[src/rtl/nasti_lite_read_buf.sv]
// NASTI read burst to single-word NASTI-lite reads, regathered into full-width R beats.
// Lite AR one cycle after AR accept; R beat one cycle after its last lite word; lite AR throttled by BUF_DEPTH credits.
module nasti_lite_read_buf_fifo #(
  parameter int WIDTH = 1,
  parameter int DEPTH = 2
) (
  input  logic             clk,
  input  logic             rstn,
  input  logic             push,
  input  logic [WIDTH-1:0] push_dat,
  input  logic             pop,
  output logic [WIDTH-1:0] pop_dat,
  output logic             empty,
  output logic             full
);
  localparam int PW = (DEPTH > 1) ? $clog2(DEPTH) : 1;

  logic [WIDTH-1:0] mem [DEPTH];
  logic [PW-1:0]    wr_ptr, rd_ptr;
  logic [PW:0]      count;
  logic             do_push, do_pop;

  function automatic logic [PW-1:0] ptr_inc(input logic [PW-1:0] p);
    return (p == PW'(DEPTH - 1)) ? '0 : p + PW'(1);
  endfunction

  assign empty   = (count == '0);
  assign full    = (count == (PW+1)'(DEPTH));
  assign pop_dat = mem[rd_ptr];
  assign do_push = push && !full;
  assign do_pop  = pop && !empty;

  always_ff @(posedge clk or negedge rstn) begin
    if (!rstn) begin
      wr_ptr <= '0;
      rd_ptr <= '0;
      count  <= '0;
    end else begin
      if (do_push) wr_ptr <= ptr_inc(wr_ptr);
      if (do_pop)  rd_ptr <= ptr_inc(rd_ptr);
      case ({do_push, do_pop})
        2'b10:   count <= count + (PW+1)'(1);
        2'b01:   count <= count - (PW+1)'(1);
        default: ;
      endcase
    end
  end

  always_ff @(posedge clk) begin
    if (do_push) mem[wr_ptr] <= push_dat;
  end
endmodule

module nasti_lite_read_buf #(
  parameter int BUF_DEPTH        = 2,
  parameter int ID_WIDTH         = 1,
  parameter int ADDR_WIDTH       = 8,
  parameter int NASTI_DATA_WIDTH = 64,
  parameter int LITE_DATA_WIDTH  = 32,
  parameter int USER_WIDTH       = 1
) (
  input  logic                        clk,
  input  logic                        rstn,
  input  logic [ID_WIDTH-1:0]         nasti_ar_id,
  input  logic [ADDR_WIDTH-1:0]       nasti_ar_addr,
  input  logic [7:0]                  nasti_ar_len,
  input  logic [2:0]                  nasti_ar_size,
  input  logic [1:0]                  nasti_ar_burst,
  input  logic                        nasti_ar_lock,
  input  logic [3:0]                  nasti_ar_cache,
  input  logic [2:0]                  nasti_ar_prot,
  input  logic [3:0]                  nasti_ar_qos,
  input  logic [3:0]                  nasti_ar_region,
  input  logic [USER_WIDTH-1:0]       nasti_ar_user,
  input  logic                        nasti_ar_valid,
  output logic                        nasti_ar_ready,
  output logic [ID_WIDTH-1:0]         nasti_r_id,
  output logic [NASTI_DATA_WIDTH-1:0] nasti_r_data,
  output logic [1:0]                  nasti_r_resp,
  output logic                        nasti_r_last,
  output logic [USER_WIDTH-1:0]       nasti_r_user,
  output logic                        nasti_r_valid,
  input  logic                        nasti_r_ready,
  output logic [ID_WIDTH-1:0]         lite_ar_id,
  output logic [ADDR_WIDTH-1:0]       lite_ar_addr,
  output logic [2:0]                  lite_ar_prot,
  output logic [3:0]                  lite_ar_qos,
  output logic [3:0]                  lite_ar_region,
  output logic [USER_WIDTH-1:0]       lite_ar_user,
  output logic                        lite_ar_valid,
  input  logic                        lite_ar_ready,
  input  logic [ID_WIDTH-1:0]         lite_r_id,
  input  logic [LITE_DATA_WIDTH-1:0]  lite_r_data,
  input  logic [1:0]                  lite_r_resp,
  input  logic [USER_WIDTH-1:0]       lite_r_user,
  input  logic                        lite_r_valid,
  output logic                        lite_r_ready
);
  localparam int LB     = LITE_DATA_WIDTH / 8;
  localparam int LB_LOG = $clog2(LB);
  localparam int LANES  = NASTI_DATA_WIDTH / LITE_DATA_WIDTH;
  localparam int LANE_W = (LANES > 1) ? $clog2(LANES) : 1;
  localparam int KW     = $clog2(LANES + 1);
  localparam int ICW    = 9 + $clog2(LANES);
  localparam int OW     = $clog2(BUF_DEPTH + 1);

  if (LITE_DATA_WIDTH != 32 && LITE_DATA_WIDTH != 64) begin : g_bad_lite_width
    $fatal(1, "LITE_DATA_WIDTH must be 32 or 64");
  end
  if (NASTI_DATA_WIDTH % LITE_DATA_WIDTH != 0 || BUF_DEPTH < LANES) begin : g_bad_ratio
    $fatal(1, "NASTI_DATA_WIDTH must be a multiple of LITE_DATA_WIDTH and BUF_DEPTH >= lanes");
  end

  typedef enum logic {IDLE, BURST} state_t;
  state_t state_q, state_d;

  logic [ID_WIDTH-1:0]         id_q;
  logic [7:0]                  len_q, beat_cnt_q;
  logic [2:0]                  size_q, prot_q;
  logic [3:0]                  qos_q, region_q;
  logic [USER_WIDTH-1:0]       ar_user_q, r_user_q;
  logic [ADDR_WIDTH-1:0]       issue_addr_q, step;
  logic [ICW-1:0]              issue_cnt_q, total_reads;
  logic [OW-1:0]               outst_q;
  logic [KW-1:0]               collect_q, k;
  logic [2:0]                  k_log;
  logic [NASTI_DATA_WIDTH-1:0] beat_q;
  logic [1:0]                  resp_q;
  logic [LANE_W-1:0]           issue_lane, head_lane;
  logic                        ar_hs, lar_hs, lr_hs, r_hs;
  logic                        fifo_empty, fifo_full, unused_ok;

  assign k_log       = (size_q > 3'(LB_LOG)) ? size_q - 3'(LB_LOG) : 3'd0;
  assign k           = KW'(1) << k_log;
  assign total_reads = (ICW'(len_q) + ICW'(1)) << k_log;
  // A beat wider than a lite word advances one lite word per read; narrower beats advance by their own size.
  assign step        = (size_q >= 3'(LB_LOG)) ? ADDR_WIDTH'(LB) : (ADDR_WIDTH'(1) << size_q);
  assign issue_lane  = (LANES > 1) ? LANE_W'(issue_addr_q >> LB_LOG) : '0;

  assign ar_hs  = nasti_ar_valid && nasti_ar_ready;
  assign lar_hs = lite_ar_valid && lite_ar_ready;
  assign lr_hs  = lite_r_valid && lite_r_ready;
  assign r_hs   = nasti_r_valid && nasti_r_ready;

  always_comb begin
    state_d        = state_q;
    nasti_ar_ready = 1'b0;
    lite_ar_valid  = 1'b0;
    lite_r_ready   = 1'b0;
    nasti_r_valid  = 1'b0;
    nasti_r_last   = 1'b0;
    case (state_q)
      IDLE: begin
        nasti_ar_ready = 1'b1;
        if (nasti_ar_valid) state_d = BURST;
      end
      BURST: begin
        lite_ar_valid = (issue_cnt_q != total_reads) && (outst_q < OW'(BUF_DEPTH));
        lite_r_ready  = (collect_q < k);
        nasti_r_valid = (collect_q == k);
        nasti_r_last  = (beat_cnt_q == len_q);
        if (nasti_r_valid && nasti_r_ready && nasti_r_last) state_d = IDLE;
      end
      default: state_d = IDLE;
    endcase
  end

  always_ff @(posedge clk or negedge rstn) begin
    if (!rstn) state_q <= IDLE;
    else       state_q <= state_d;
  end

  always_ff @(posedge clk or negedge rstn) begin
    if (!rstn) begin
      id_q         <= '0;
      len_q        <= '0;
      size_q       <= '0;
      prot_q       <= '0;
      qos_q        <= '0;
      region_q     <= '0;
      ar_user_q    <= '0;
      issue_addr_q <= '0;
      issue_cnt_q  <= '0;
      outst_q      <= '0;
      collect_q    <= '0;
      beat_cnt_q   <= '0;
      beat_q       <= '0;
      resp_q       <= '0;
      r_user_q     <= '0;
    end else begin
      if (ar_hs) begin
        id_q         <= nasti_ar_id;
        len_q        <= nasti_ar_len;
        size_q       <= nasti_ar_size;
        prot_q       <= nasti_ar_prot;
        qos_q        <= nasti_ar_qos;
        region_q     <= nasti_ar_region;
        ar_user_q    <= nasti_ar_user;
        issue_addr_q <= nasti_ar_addr;
        issue_cnt_q  <= '0;
        collect_q    <= '0;
        beat_cnt_q   <= '0;
        resp_q       <= '0;
      end
      if (lar_hs) begin
        issue_addr_q <= issue_addr_q + step;
        issue_cnt_q  <= issue_cnt_q + ICW'(1);
      end
      case ({lar_hs, lr_hs})
        2'b10:   outst_q <= outst_q + OW'(1);
        2'b01:   outst_q <= outst_q - OW'(1);
        default: ;
      endcase
      if (lr_hs) begin
        beat_q[head_lane * LITE_DATA_WIDTH +: LITE_DATA_WIDTH] <= lite_r_data;
        resp_q    <= (lite_r_resp > resp_q) ? lite_r_resp : resp_q;
        r_user_q  <= lite_r_user;
        collect_q <= collect_q + KW'(1);
      end
      if (r_hs) begin
        collect_q  <= '0;
        resp_q     <= '0;
        beat_cnt_q <= beat_cnt_q + 8'd1;
      end
    end
  end

  // Lane of each outstanding lite read, consumed in response order.
  nasti_lite_read_buf_fifo #(.WIDTH(LANE_W), .DEPTH(BUF_DEPTH)) u_lane_fifo (
    .clk      (clk),
    .rstn     (rstn),
    .push     (lar_hs),
    .push_dat (issue_lane),
    .pop      (lr_hs),
    .pop_dat  (head_lane),
    .empty    (fifo_empty),
    .full     (fifo_full)
  );

  assign lite_ar_id     = id_q;
  assign lite_ar_addr   = issue_addr_q;
  assign lite_ar_prot   = prot_q;
  assign lite_ar_qos    = qos_q;
  assign lite_ar_region = region_q;
  assign lite_ar_user   = ar_user_q;

  assign nasti_r_id   = id_q;
  assign nasti_r_data = beat_q;
  assign nasti_r_resp = resp_q;
  assign nasti_r_user = r_user_q;

  assign unused_ok = ^{nasti_ar_burst, nasti_ar_lock, nasti_ar_cache, lite_r_id, fifo_empty, fifo_full};
endmodule

[config.mk]
export PLATFORM = ihp-sg13g2
export DESIGN_NAME = nasti_lite_read_buf
export DESIGN_NICKNAME = d
export VERILOG_FILES = /design/src/rtl/nasti_lite_read_buf.sv
export SDC_FILE = /design/constraint.sdc
export NUM_CORES = 1
export LEC_CHECK = 0
export ABC_AREA = 1
export BUFFER_PORTS_ARGS = -buffer_cell sg13g2_buf_2
export CORE_UTILIZATION = 27
export DETAILED_ROUTE_END_ITERATION = 7
export SLEW_MARGIN = 0
export SYNTH_ARGS = -nofsm -noshare
export SYNTH_HDL_FRONTEND = slang
export SYNTH_SLANG_ARGS = --single-unit
[constraint.sdc]
create_clock -name clk -period 1.65 [get_ports clk]
set_input_delay 0.33 -clock clk [delete_from_list [all_inputs] [get_ports clk]]
set_output_delay 0.33 -clock clk [all_outputs]
set_load 0.05 [all_outputs]
* Word-level counts from Yosys, hierarchy flattened
Memory sizes are Yosys's and may differ from the RTL's.
Cells that the tools add are included.
** Word-level totals
- Bits in registers :: 126
- Latch bits :: 0
- RAM bits :: 2
- Memory bits (read-only) :: 0
- Input port bits :: 81
- Output and inout port bits :: 94
- Memories kept :: 1
** Operators by class
- $add $sub $neg :: 13
- $mul :: 0
- Div/mod/pow operators :: 0
- $lt $le $gt $ge :: 5
- Eq/ne operators :: 9
- Shift-type cells :: 5
- Multiplexer cells :: 29
- Bitwise operators :: 1
- Reductions and logical operators :: 18
** Memory list
- u_lane_fifo.mem :: depth 2, bits a word 1, rd ports 1, clocked after Yosys merged registers in 0, write ports 1, line 18 : logic [WIDTH-1:0] mem [DEPTH];
** Operators with widths (count)
- $bwmux 64 :: 1
- $shift 32x34->64 const A :: 1
- $shiftx 32x34->64 :: 1
- $mux 8 :: 5
- $neg 6->34 :: 1
- $mux 10 :: 2
- $mux 2 :: 6
- $mux 1 :: 11
- $add 10x1->10 const B :: 1
- $ne 10x10->1 :: 1
- $shl 9x3->10 :: 1
- $add 8x1->9 const B :: 1
- $logic_and 1x1->1 :: 9
- $add 8x1->8 const B :: 1
- $add 8x8->8 :: 1
- $eq 8x8->1 :: 1
- $pmux 2 s2 :: 2
- $reduce_bool 2->1 :: 4
- $shl 1x3->8 const A :: 1
- $add 2x1->2 const B :: 3
- $eq 2x2->1 const B :: 3
- $eq 2x1->1 const B :: 2
- $sub 2x1->2 const B :: 2
- $ge 3x2->1 const B :: 1
- 16 further kinds :: 18

* Logic depth before layout (Yosys ltp)
Gate-level depths: netlist of the first run.
- Depth after elaboration :: 10
- Depth in mapped cells :: 24
- Mapped depth without buffers :: 20

* By module
A second synthesis of the first run with hierarchy kept.
** Unflattened totals
- Cell total of the unflattened synthesis :: 716
- Area, all modules :: 11359.7 um2
** By module, submodules not included
- nasti_lite_read_buf :: instances 1, cells each 683, area an instance 10811.8 um2, sequential area each 5976.6 um2
- nasti_lite_read_buf_fifo :: instances 1, cells each 33, area an instance 547.9 um2, sequential area each 293.9 um2

* Worst setup path after synthesis of the first run
OpenSTA, ideal clock, no wires.
- Path kind :: register to register
- Start point :: register size_q[2]
- End point :: register beat_q[32], in the netlist nasti_r_data[32]
- Arrival time :: 1.757 ns
- Setup slack :: -0.237 ns
- Cell stages (with the launch flop) :: 14
- Buffers on the path :: 4
- Cell sequence :: dfrbpq_1 -> buf_8 -> inv_2 -> buf_2 -> nand2_1 -> a21oi_1 -> inv_1 -> nor2_1 -> nand2_1 -> inv_1 -> nand2b_1 -> buf_1 -> buf_1 -> o21ai_1
** Between the ends
- Longest elaborated chain between the ends :: 6
- Elaborated cells on any way between the ends :: 7
- Those cells by class :: 1 x add/sub; 2 x order compare; 1 x shift; 2 x mux; 1 x reduce/logical
** RTL lines
- from (decl) :: line 119 : logic [2:0] size_q, prot_q;
- from (signal assigned) :: line 194 : size_q <= nasti_ar_size;
- $sub 3x2->3 / $gt 3x2->1 (equally long branches) :: line 133 : assign k_log = (size_q > 3'(LB_LOG)) ? size_q - 3'(LB_LOG) : 3'd0;
- $mux 3 * :: line 133
- $shl 1x3->2 * :: line 134 : assign k = KW'(1) << k_log;
- $lt 2x2->1 * :: line 159 : lite_r_ready = (collect_q < k);
- $mux 1 * :: line 152 : case (state_q)
- net lite_r_ready :: line 97 : output logic lite_r_ready
- $logic_and 1x1->1 * :: line 142 : assign lr_hs = lite_r_valid && lite_r_ready;
- to (signal, indexed assignment) :: line 215 : beat_q[head_lane * LITE_DATA_WIDTH +: LITE_DATA_WIDTH] <= lite_r_data;
- to (decl) :: line 127 : logic [NASTI_DATA_WIDTH-1:0] beat_q;
Mark *: on every way through the listed nets, which the timed path passes. The rest lies on a longest branch.
A chain may end at the register's enable or synchronous reset.

* Worst setup path after layout of the first run
- Start point :: register len_q[0]
- End point :: output port lite_ar_valid
** Between the ends
- Longest elaborated chain between the ends :: 5
** RTL lines
- from (decl) :: line 118 : logic [7:0] len_q, beat_cnt_q;
- from (signal assigned) :: line 193 : len_q <= nasti_ar_len;
- $add 8x1->9 :: line 135 : assign total_reads = (ICW'(len_q) + ICW'(1)) << k_log;
- $shl 9x3->10 :: line 135
- $ne 10x10->1 :: line 158 : lite_ar_valid = (issue_cnt_q != total_reads) && (outst_q < OW'(BUF_DEPTH));
- $logic_and 1x1->1 :: line 158
- $mux 1 :: line 152
- to (decl) :: line 90 : output logic lite_ar_valid,
No other way between the ends.

==> metrics.txt, run 1 <==
fill cell count=2,660; drt pass-1 iters=4; CP Data Arrival Time=1820 ps; final hold vios=0; detailed placement HPWL=20,400 um; worst vdd ir=12.5 mV; Metal4 WL=507 um; share of cells above drive strength 1=0.327; syn_area_per_cell=15.4 um2; cell mode on critical path=nand3_1; count of final setup violators=27; io pins=175; max-fanout violation count=1; Rows=54; Tapcell Cnt=0; Metal2 Routed Length=13,500 um; root buffer cell=buf_8; Tot GR Track Use=0.0598; initial antenna violation count=0; slowest CP cell=dfrbpq_2; Static Leak=1740 nW; total chip power=0.0147 W; placed instance area=13,900 um2; CTS Buf Count=49; die area=58,300 um2; Routed WL=26,500 um; RSZ-0062 raised after global routing=yes; WL/cell=24.3 um; nets@finish=1,171; die span in x=242 um; Post-Syn Instances=746; Worst Hold Class=in2reg; worst-case clock buffer depth=3; H-tree depth=5; ANT nets after route=0; GPL Wtd Cong=0.495; pre-CTS setup slack=-249 ps; final worst slack=-500 ps; Worst EP required=1320 ps; DIE HEIGHT=242 um; number of global-route vias before repair=5,969; most frequent cells in the layout=buf_2, nand2_1, dfrbpq_1, o21ai_1, buf_1; most common cell after layout, fill and taps aside=buf_2; status=finished with violations; Most Used Layer, Global Route=Metal2; antenna cells=0; Crit Path Category=reg2out; design area=16,100 um2; Metal2 GRT Util=0.140; Hold Slack=131 ps; Yosys warning total=1; Metal4 Track Usage GR=0.000675; TritonCTS clock tree=done; CP cell instances=nand3_1 -> buf_4 -> nor3_2 -> nand3_1 -> nand2_1 -> nand2_2 -> nand3_1 -> nand3_1 -> nand2_1 -> nand2_2 -> nand2_2 -> nand3_1 -> and2_2 -> buf_8; sequential area share after synthesis=0.545; min Tclk post-route=2150 ps; Cell Area, Synth=11,500 um2; slew at the pin with the worst max-slew slack=265 ps; global-route wire length before repair=40,300 um; number of synthesized register bits=128; largest net degree at the start of global routing=17; CP max stage delay=200 ps; clock skew=21.0 ps; # hold bufs at CTS=0; Power Density=910 nW/um2; worst min-delay path startpoint=nasti_ar_size[0]; Slew HR=0.894; Port Buffers=166; Metal3 global-route usage=0.102; clock latency on the worst-skew pair=380 ps; Via-to-Cell Ratio=5.32; Clock Pin Slew Worst Setup and Hold Paths=30 ps; Max Slew Vio Count=0; Critical Path Start=len_q[0]$_DFFE_PN0P_; initial core utilization=0.274; Crit Path Max Fanout=5; area grow syn2layout=39.9%; Yosys cell types=31; R2R Path Start=len_q[0]$_DFFE_PN0P_; Metal3 WL=12,500 um; Core Area=42,000 um2; # clock sinks=128; Iter 0 DRT Violations=253; violated checks=fanout limit, setup timing; Post-route DRC=0; MaxCap Viol Count=0; Fmax achieved=465 MHz; Period Utilization, post-route=1.30; Setup crit end kind=output pin; Startpoint Class=register; via count=5,788; Overflow after GRT=0
==> Yosys cell counts (all sizes together) <==
cell,count,area share
dfrbpq,128,0.54
nor2b,4,0.0032
a221oi,1,0.0013
tiehi,1,0.00063
buf,30,0.030
nor3,2,0.0028
nand2,207,0.14
xor2,6,0.0076
nand3,53,0.042
o21ai,110,0.087
inv,99,0.050
nand4,4,0.0038
nor4,1,0.00095
and2,3,0.0024
nand3b,1,0.0011
a21o,1,0.0011
mux2,14,0.022
a22oi,4,0.0038
a21oi,17,0.013
nand2b,7,0.0060
xnor2,11,0.014
nor2,42,0.028
==> worst max-delay path, delay by kind of cell (launching register included) <==
| kind | cells | cell delay, ps |
|---|---|---|
| simple gates | 12 | 1070 |
| flops | 1 | 200 |
| buf+inv | 2 | 190 |
==> state kept, by name, summed over array words and instances, names as in the netlist <==
| name | cells |
|---|---|
| u_lane_fifo.wr_ptr | 1 |
| lite_ar_id | 1 |
| u_lane_fifo.count | 2 |
| lite_ar_region | 4 |
| state_q | 1 |
| collect_q | 2 |
| size_q | 3 |
| len_q | 8 |
| u_lane_fifo.mem | 2 |
| issue_cnt_q | 10 |
| lite_ar_prot | 3 |
| outst_q | 2 |
| u_lane_fifo.rd_ptr | 1 |
| beat_cnt_q | 8 |
| lite_ar_user | 1 |
| nasti_r_resp | 2 |
| lite_ar_qos | 4 |
| nasti_r_user | 1 |
| lite_ar_addr | 8 |
| nasti_r_data | 64 |
==> power by group <==
group | internal [W] | switching [W]
combinational | 0.00154 | 0.00285
sequential | 0.00574 | 0.000480
clock | 0.00287 | 0.00119
==> stage by stage <==
| step | util | cells | setup TNS (ps) |
|---|---|---|---|
| after floorplan | - | 747 | -97.0 |
| after global placement | 0.330 | 1017 | -4770 |
| after detailed placement | 0.330 | 1017 | -6990 |
| after CTS | 0.375 | 1078 | -6660 |
| after global routing | 0.383 | 1088 | -12540 |
| final | 0.383 | 1088 | -7370 |
==> layout make-up <==
cell class                      instances  area [um2]  share of cell area
Inverter                               99         597              0.0370
Tie cell                                2        14.5            0.000901
Timing Repair Buffer                  322        3220               0.200
Multi-Input combinational cell        488        4500               0.279
Clock buffer                           49        1500              0.0933
Sequential cell                       128        6280               0.390
==> cell families (layout without fill, tap and decap cells) <==
group	Yosys count	count (layout)	share of synthesized area
compound gates	133	133	0.106
xor+xnor	17	17	0.0214
buf+inv	129	470	0.0804
flops	128	128	0.545
mux	14	14	0.0221
other cells	1	2	0.000630
simple gates	324	324	0.225
==> metal layers <==
metal | vias to the layer above | share of wire
Metal2 | 2530 | 0.51
Metal3 | 85 | 0.47
Metal4 | 0 | 0.019
Metal1 | 3173 | -
Metal5 | - | 0
==> final timing paths <==
kind | end | slack, ps | cells past startpoint
min reg2reg | u_lane_fifo.mem[1]$_DFFE_PP_ | 290 | 2
max in group asynchronous | len_q[3]$_DFFE_PN0P_ | 870 | 3
min in group asynchronous | lite_ar_addr[6]$_DFFE_PN0P_ | 260 | 1
max | lite_ar_valid | -500 | 14
max reg2reg | issue_cnt_q[5]$_DFFE_PN0P_ | -310 | 21
min | size_q[0]$_DFFE_PN0P_ | 130 | 3
==> what timing repair did <==
item	in CTS	in global routing
pin swaps	15	26
gates resized for setup	49	48
setup buffers	13	10
setup endpoints to repair	73	38
(Power assumes the default switching activity.)
==> run 2: changes to the inputs <==
--- a/config.mk
+++ b/config.mk
@@ -8,7 +8,9 @@
 export ABC_AREA = 1
 export BUFFER_PORTS_ARGS = -buffer_cell sg13g2_buf_2
 export CORE_UTILIZATION = 27
+export CTS_BUF_LIST = sg13g2_buf_8
 export DETAILED_ROUTE_END_ITERATION = 7
+export SKIP_CTS_REPAIR_TIMING = 1
 export SLEW_MARGIN = 0
 export SYNTH_ARGS = -nofsm -noshare
 export SYNTH_HDL_FRONTEND = slang
==> metrics.txt, run 2 (synthesized netlist as in run 1, its figures left out) <==
status=finished with violations (unchanged); violated checks=fanout limit, setup timing (unchanged); number of global-route vias before repair=5,929 (was 5,969); Reg power frac=0.453 (was 0.424); R2R Path Start=len_q[1]$_DFFE_PN0P_ (was len_q[0]$_DFFE_PN0P_); Crit Path Category=reg2out (unchanged); Worst Hold End=size_q[0]$_DFFE_PN0P_ (unchanged); Period Utilization, post-route=1.28 (was 1.30); CTS Buf Count=49 (unchanged); initial core utilization=0.274 (unchanged); CP Data Arrival Time=1780 ps (was 1820 ps); TritonCTS clock tree=done (unchanged); Rows=54 (unchanged); Startpoint Class=register (unchanged); P_sw=0.00438 W (was 0.00452 W); worst-case clock buffer depth=3 (unchanged); final design utilization=0.368 (was 0.383); GPL Wtd Cong=0.495 (unchanged); RSZ-0062 raised after global routing=yes (unchanged); nets@finish=1,161 (was 1,171); Port Buffers=166 (unchanged); Tot GR Track Use=0.0589 (was 0.0598); final worst slack=-461 ps (was -500 ps); Max Slew Vio Count=0 (unchanged); Worst EP required=1320 ps (about the same); Post-route DRC=0 (unchanged); detailed placement HPWL=20,400 um (unchanged); Power Internal=0.00936 W (was 0.0101 W); most frequent cells in the layout=buf_2, nand2_1, dfrbpq_1, o21ai_1, buf_1 (unchanged); worst reg2reg setup slack=-310 ps (about the same); placed instance area=13,900 um2 (unchanged); Clk network pwr share=0.236 (was 0.277); worst min-delay path startpoint=nasti_ar_size[0] (unchanged); root buffer cell=buf_8 (unchanged); count of final setup violators=27 (unchanged); Largest register FFs=64 (unchanged); Slew HR=0.893 (was 0.894); Worst Hold Class=in2reg (unchanged); slew at the pin with the worst max-slew slack=269 ps (was 265 ps); min Tclk post-route=2110 ps (was 2150 ps); io pins=175 (unchanged); worst reg-to-reg path cell count=22 (was 21); die area=58,300 um2 (unchanged); combinational share of power=0.311 (was 0.299); worst vdd ir=19.9 mV (was 12.5 mV); worst hold path depth=3 (unchanged); Clock Pin Slew Worst Setup and Hold Paths=30 ps (about the same); Via-to-Cell Ratio=5.32 (about the same); clock latency on the worst-skew pair=300 ps (was 380 ps); WL/cell=24.3 um (about the same); area grow syn2layout=34.3% (was 39.9%); Crit Path Max Fanout=5 (unchanged); clock skew=9.74 ps (was 21.0 ps); ANT nets after route=0 (unchanged); Power Density=888 nW/um2 (was 910 nW/um2); global-route wire length before repair=39,800 um (was 40,300 um); Setup crit end kind=output pin (unchanged); Core Area=42,000 um2 (unchanged); Routed WL=26,200 um (was 26,500 um); drt pass-1 iters=4 (unchanged); largest net degree at the start of global routing=17 (unchanged); DIE HEIGHT=242 um (unchanged); antenna cells=0 (unchanged); initial antenna violation count=0 (unchanged); via count=5,731 (was 5,788); pre-CTS setup slack=-249 ps (unchanged); Overflow after GRT=0 (unchanged); Iter 0 DRT Violations=225 (was 253); MaxCap Viol Count=0 (unchanged); most common cell after layout, fill and taps aside=buf_2 (unchanged); Tapcell Cnt=0 (unchanged); die span in x=242 um (unchanged); H-tree depth=5 (unchanged); # clock sinks=128 (unchanged); post-route setup TNS=-7210 ps (was -7370 ps); Fmax achieved=474 MHz (was 465 MHz); share of cells above drive strength 1=0.321 (was 0.327); Static Leak=1760 nW (was 1740 nW); switching share of power=0.319 (was 0.308); max-fanout violation count=1 (unchanged); r2r endpoint=lite_ar_addr[7]$_DFFE_PN0P_ (was issue_cnt_q[5]$_DFFE_PN0P_); final hold vios=0 (unchanged); design area=15,500 um2 (was 16,100 um2)
run 2: critical path, stage by stage (launching register included):
cell      delay, ps
dfrbpq_2        200
nand2_1          80
nor3_2          120
nand3_1         150
nand2_1          80
nand2_1          80
nand2_2          60
nand2_2          50
nand2_2          40
nand3_1          80
nand2_2          50
nand2_1          50
nor2_1           60
nand3_1         130
and2_2          140
buf_8            90
run 2: through the flow:
stage	std cells	power (W)	hold slack, ps
2_1_floorplan	747	0.00889	263
3_3_place_gp	1017	0.0102	276
3_5_place_dp	1017	0.0103	281
4_1_cts	1066	0.0136	174
5_1_grt	1078	0.0144	165
6_report	1078	0.0137	192
run 2: final cells by class:
cell class	count	area, um2
clock buffers	49	1160
fillers	2716	26600
inverters	99	588
multi-input cells	488	4470
flip-flops and latches	128	6280
tie cells	2	14.5
repair buffers	312	2960
run 2: how the worst max path moves through the flow:
| stage | end | from | depth (start not counted) | slack [ps] |
|---|---|---|---|---|
| after floorplan | issue_cnt_q[1]$_DFFE_PN0P_ | len_q[1]$_DFFE_PN0P_ | 20 | -20 |
| after global placement | lite_ar_addr[5]$_DFFE_PN0P_ | size_q[2]$_DFFE_PN0P_ | 22 | -220 |
| after detailed placement | lite_ar_addr[0]$_DFFE_PN0P_ | len_q[0]$_DFFE_PN0P_ | 21 | -250 |
| after CTS | lite_ar_valid | len_q[0]$_DFFE_PN0P_ | 16 | -550 |
| after global routing | lite_ar_valid | len_q[1]$_DFFE_PN0P_ | 16 | -650 |
| final | lite_ar_valid | len_q[1]$_DFFE_PN0P_ | 15 | -460 |
run 2: power by group through the flow:
| stage | Combinational, W | Clock [W] | Sequential [W] |
|---|---|---|---|
| after floorplan | 0.00145 | 0 | 0.00744 |
| after global placement | 0.00399 | 0 | 0.00621 |
| after detailed placement | 0.00404 | 0 | 0.00624 |
| after CTS | 0.00405 | 0.00329 | 0.00622 |
| after global routing | 0.00459 | 0.00345 | 0.00632 |
| final | 0.00427 | 0.00325 | 0.00622 |
run 2: metal layers:
metal	GRT usage	up-vias	wire, um
Metal1	-	3152	-
Metal2	0.137	2528	13500
Metal3	0.101	51	12400
Metal4	0.000600	0	242
Metal5	0	-	0
==> run 3: changes to the inputs <==
--- a/config.mk
+++ b/config.mk
@@ -7,9 +7,10 @@
 export LEC_CHECK = 0
 export ABC_AREA = 1
 export BUFFER_PORTS_ARGS = -buffer_cell sg13g2_buf_2
-export CORE_UTILIZATION = 27
+export CORE_UTILIZATION = 50
 export CTS_BUF_LIST = sg13g2_buf_8
 export DETAILED_ROUTE_END_ITERATION = 7
+export PLACE_DENSITY = 0.8
 export SKIP_CTS_REPAIR_TIMING = 1
 export SLEW_MARGIN = 0
 export SYNTH_ARGS = -nofsm -noshare
==> metrics.txt, run 3 (synthesized netlist as in run 1, its figures left out) <==
nets@finish=1,154 (was 1,161); R2R Path Start=len_q[1]$_DFFE_PN0P_ (unchanged); Startpoint Class=register (unchanged); placed instance area=13,700 um2 (was 13,900 um2); # clock sinks=128 (unchanged); initial core utilization=0.517 (was 0.274); Static Leak=559 nW (was 1760 nW); area grow syn2layout=33.4% (was 34.3%); Worst Hold Class=in2reg (unchanged); pre-CTS setup slack=-262 ps (was -249 ps); clock latency on the worst-skew pair=300 ps (about the same); most frequent cells in the layout=buf_2, nand2_1, dfrbpq_1, o21ai_1, buf_1 (unchanged); io pins=175 (unchanged); slew at the pin with the worst max-slew slack=313 ps (was 269 ps); drt pass-1 iters=4 (unchanged); antenna cells=0 (unchanged); RSZ-0062 raised after global routing=yes (unchanged); CTS Buf Count=49 (unchanged); most common cell after layout, fill and taps aside=buf_2 (unchanged); P_sw=0.00434 W (was 0.00438 W); die span in x=187 um (was 242 um); multi-input logic area=4510 um2 (was 4470 um2); Routed WL=25,400 um (was 26,200 um); Clk network pwr share=0.232 (was 0.236); Max Slew Vio Count=0 (unchanged); worst reg-to-reg path cell count=23 (was 22); Tapcell Cnt=0 (unchanged); Slew HR=0.875 (was 0.893); Critical Path End=lite_ar_valid (unchanged); # placed instances=1,005 (was 1,017); via count=5,868 (was 5,731); final hold vios=0 (unchanged); clock skew=5.91 ps (was 9.74 ps); CP Data Arrival Time=1800 ps (was 1780 ps); Critical Path Start=len_q[1]$_DFFE_PN0P_ (unchanged); violated checks=fanout limit, setup timing (unchanged); Power Density=889 nW/um2 (was 888 nW/um2); DIE HEIGHT=187 um (was 242 um); number of global-route vias before repair=5,850 (was 5,929); ANT nets after route=0 (unchanged); count of final setup violators=26 (was 27); Largest register FFs=64 (unchanged); Port Buffers=166 (unchanged); initial antenna violation count=0 (unchanged); Via-to-Cell Ratio=5.48 (was 5.32); global-route wire length before repair=38,400 um (was 39,800 um); worst-case clock buffer depth=3 (unchanged); TritonCTS clock tree=done (unchanged); r2r endpoint=lite_ar_addr[6]$_DFFE_PN0P_ (was lite_ar_addr[7]$_DFFE_PN0P_); H-tree depth=5 (unchanged); Crit Path Category=reg2out (unchanged); Power Internal=0.00932 W (was 0.00936 W); Rows=39 (was 54); Crit Path Max Fanout=5 (unchanged); Clock Pin Slew Worst Setup and Hold Paths=20 ps (was 30 ps); Post-Layout Cell Count=1,071 (was 1,078); Reg power frac=0.454 (was 0.453); share of cells above drive strength 1=0.314 (was 0.321); root buffer cell=buf_8 (unchanged); min Tclk post-route=2130 ps (was 2110 ps); combinational share of power=0.314 (was 0.311); final worst slack=-484 ps (was -461 ps); Period Utilization, post-route=1.29 (was 1.28); worst reg2reg setup slack=-370 ps (was -310 ps); largest net degree at the start of global routing=17 (unchanged); fill cell count=1,020 (was 2,716); design area=15,400 um2 (was 15,500 um2); Worst EP required=1320 ps (about the same); status=finished with violations (unchanged); worst vdd ir=13.6 mV (was 19.9 mV); Tot GR Track Use=0.0952 (was 0.0589); Post-route DRC=0 (unchanged); GPL Wtd Cong=0.496 (was 0.495); Setup crit end kind=output pin (unchanged); WL/cell=23.7 um (was 24.3 um); Fmax achieved=469 MHz (was 474 MHz); Iter 0 DRT Violations=384 (was 225); die area=34,900 um2 (was 58,300 um2); Overflow after GRT=0 (unchanged); detailed placement HPWL=19,400 um (was 20,400 um); max-fanout violation count=1 (unchanged); Register Area=6280 um2 (about the same); switching share of power=0.318 (was 0.319); Core Area=22,300 um2 (was 42,000 um2); MaxCap Viol Count=0 (unchanged)
==> run 3: cell types whose count changed in the layout (fill, tap and decap cells not counted), moves of 3 or more <==
cell / delta
nor2_1: -6
nand2_1: -6
buf_8: -3
buf_1: +12
inv_2: -3
buf_4: -10
inv_1: +3
buf_2: -7
nor2_2: +6
nand2_2: +6
==> run 3: power by group through the flow <==
stage,Sequential [W],Combinational [W],Clock (W)
3_5_place_dp,0.00622,0.00401,0
5_1_grt,0.00630,0.00461,0.00334
4_1_cts,0.00620,0.00405,0.00319
3_3_place_gp,0.00618,0.00392,0
6_report,0.00621,0.00429,0.00317
2_1_floorplan,0.00744,0.00145,0
==> run 3: critical path: stages (launching register included) <==
cell	delay (ps)
dfrbpq_2	210
nand3_1	120
nor3_2	140
nand3_1	180
buf_2	130
nand2_2	40
nand2_2	60
nand2_2	40
nand2_2	60
nand2_2	40
nand2_2	40
nand2_1	40
nand2_2	50
nor2_2	50
nand3_1	90
and2_2	130
buf_8	90
==> run 3: how the worst min path moves through the flow <==
stage	startpoint	end	slack [ps]	depth (start not counted)
floorplan	u_lane_fifo.mem[1]$_DFFE_PP_	u_lane_fifo.mem[1]$_DFFE_PP_	260	2
CTS	nasti_ar_len[3]	len_q[3]$_DFFE_PN0P_	180	3
finish	nasti_ar_len[3]	len_q[3]$_DFFE_PN0P_	190	3
detailed placement	u_lane_fifo.mem[1]$_DFFE_PP_	u_lane_fifo.mem[1]$_DFFE_PP_	280	2
global route	nasti_ar_len[3]	len_q[3]$_DFFE_PN0P_	170	3
global placement	nasti_r_data[34]$_DFFE_PN0P_	nasti_r_data[34]$_DFFE_PN0P_	280	2
==> run 3: per-stage QoR <==
| step | hold WS, ps | TNS (ps) | util | power (W) |
|---|---|---|---|---|
| final | 194 | -8090 | 0.689 | 0.0137 |
| after global routing | 171 | -12420 | 0.689 | 0.0143 |
| after CTS | 179 | -6350 | 0.666 | 0.0134 |
| after detailed placement | 278 | -5540 | 0.614 | 0.0102 |
| after global placement | 277 | -4600 | 0.614 | 0.0101 |
| after floorplan | 263 | -97.0 | - | 0.00889 |
==> run 3: cell type report <==
class	instances	share of cell area
clock buffer	49	0.0752
inverter	99	0.0384
multi-input combinational	488	0.294
sequential	128	0.409
tie	2	0.000945
timing repair buffer	305	0.183
==> run 3: routing by layer <==
layer	wire length [um]	track usage	part of all wire
Metal5	0	0	0
Metal3	10600	0.146	0.42
Metal4	532	0.000515	0.021
Metal2	14200	0.245	0.56
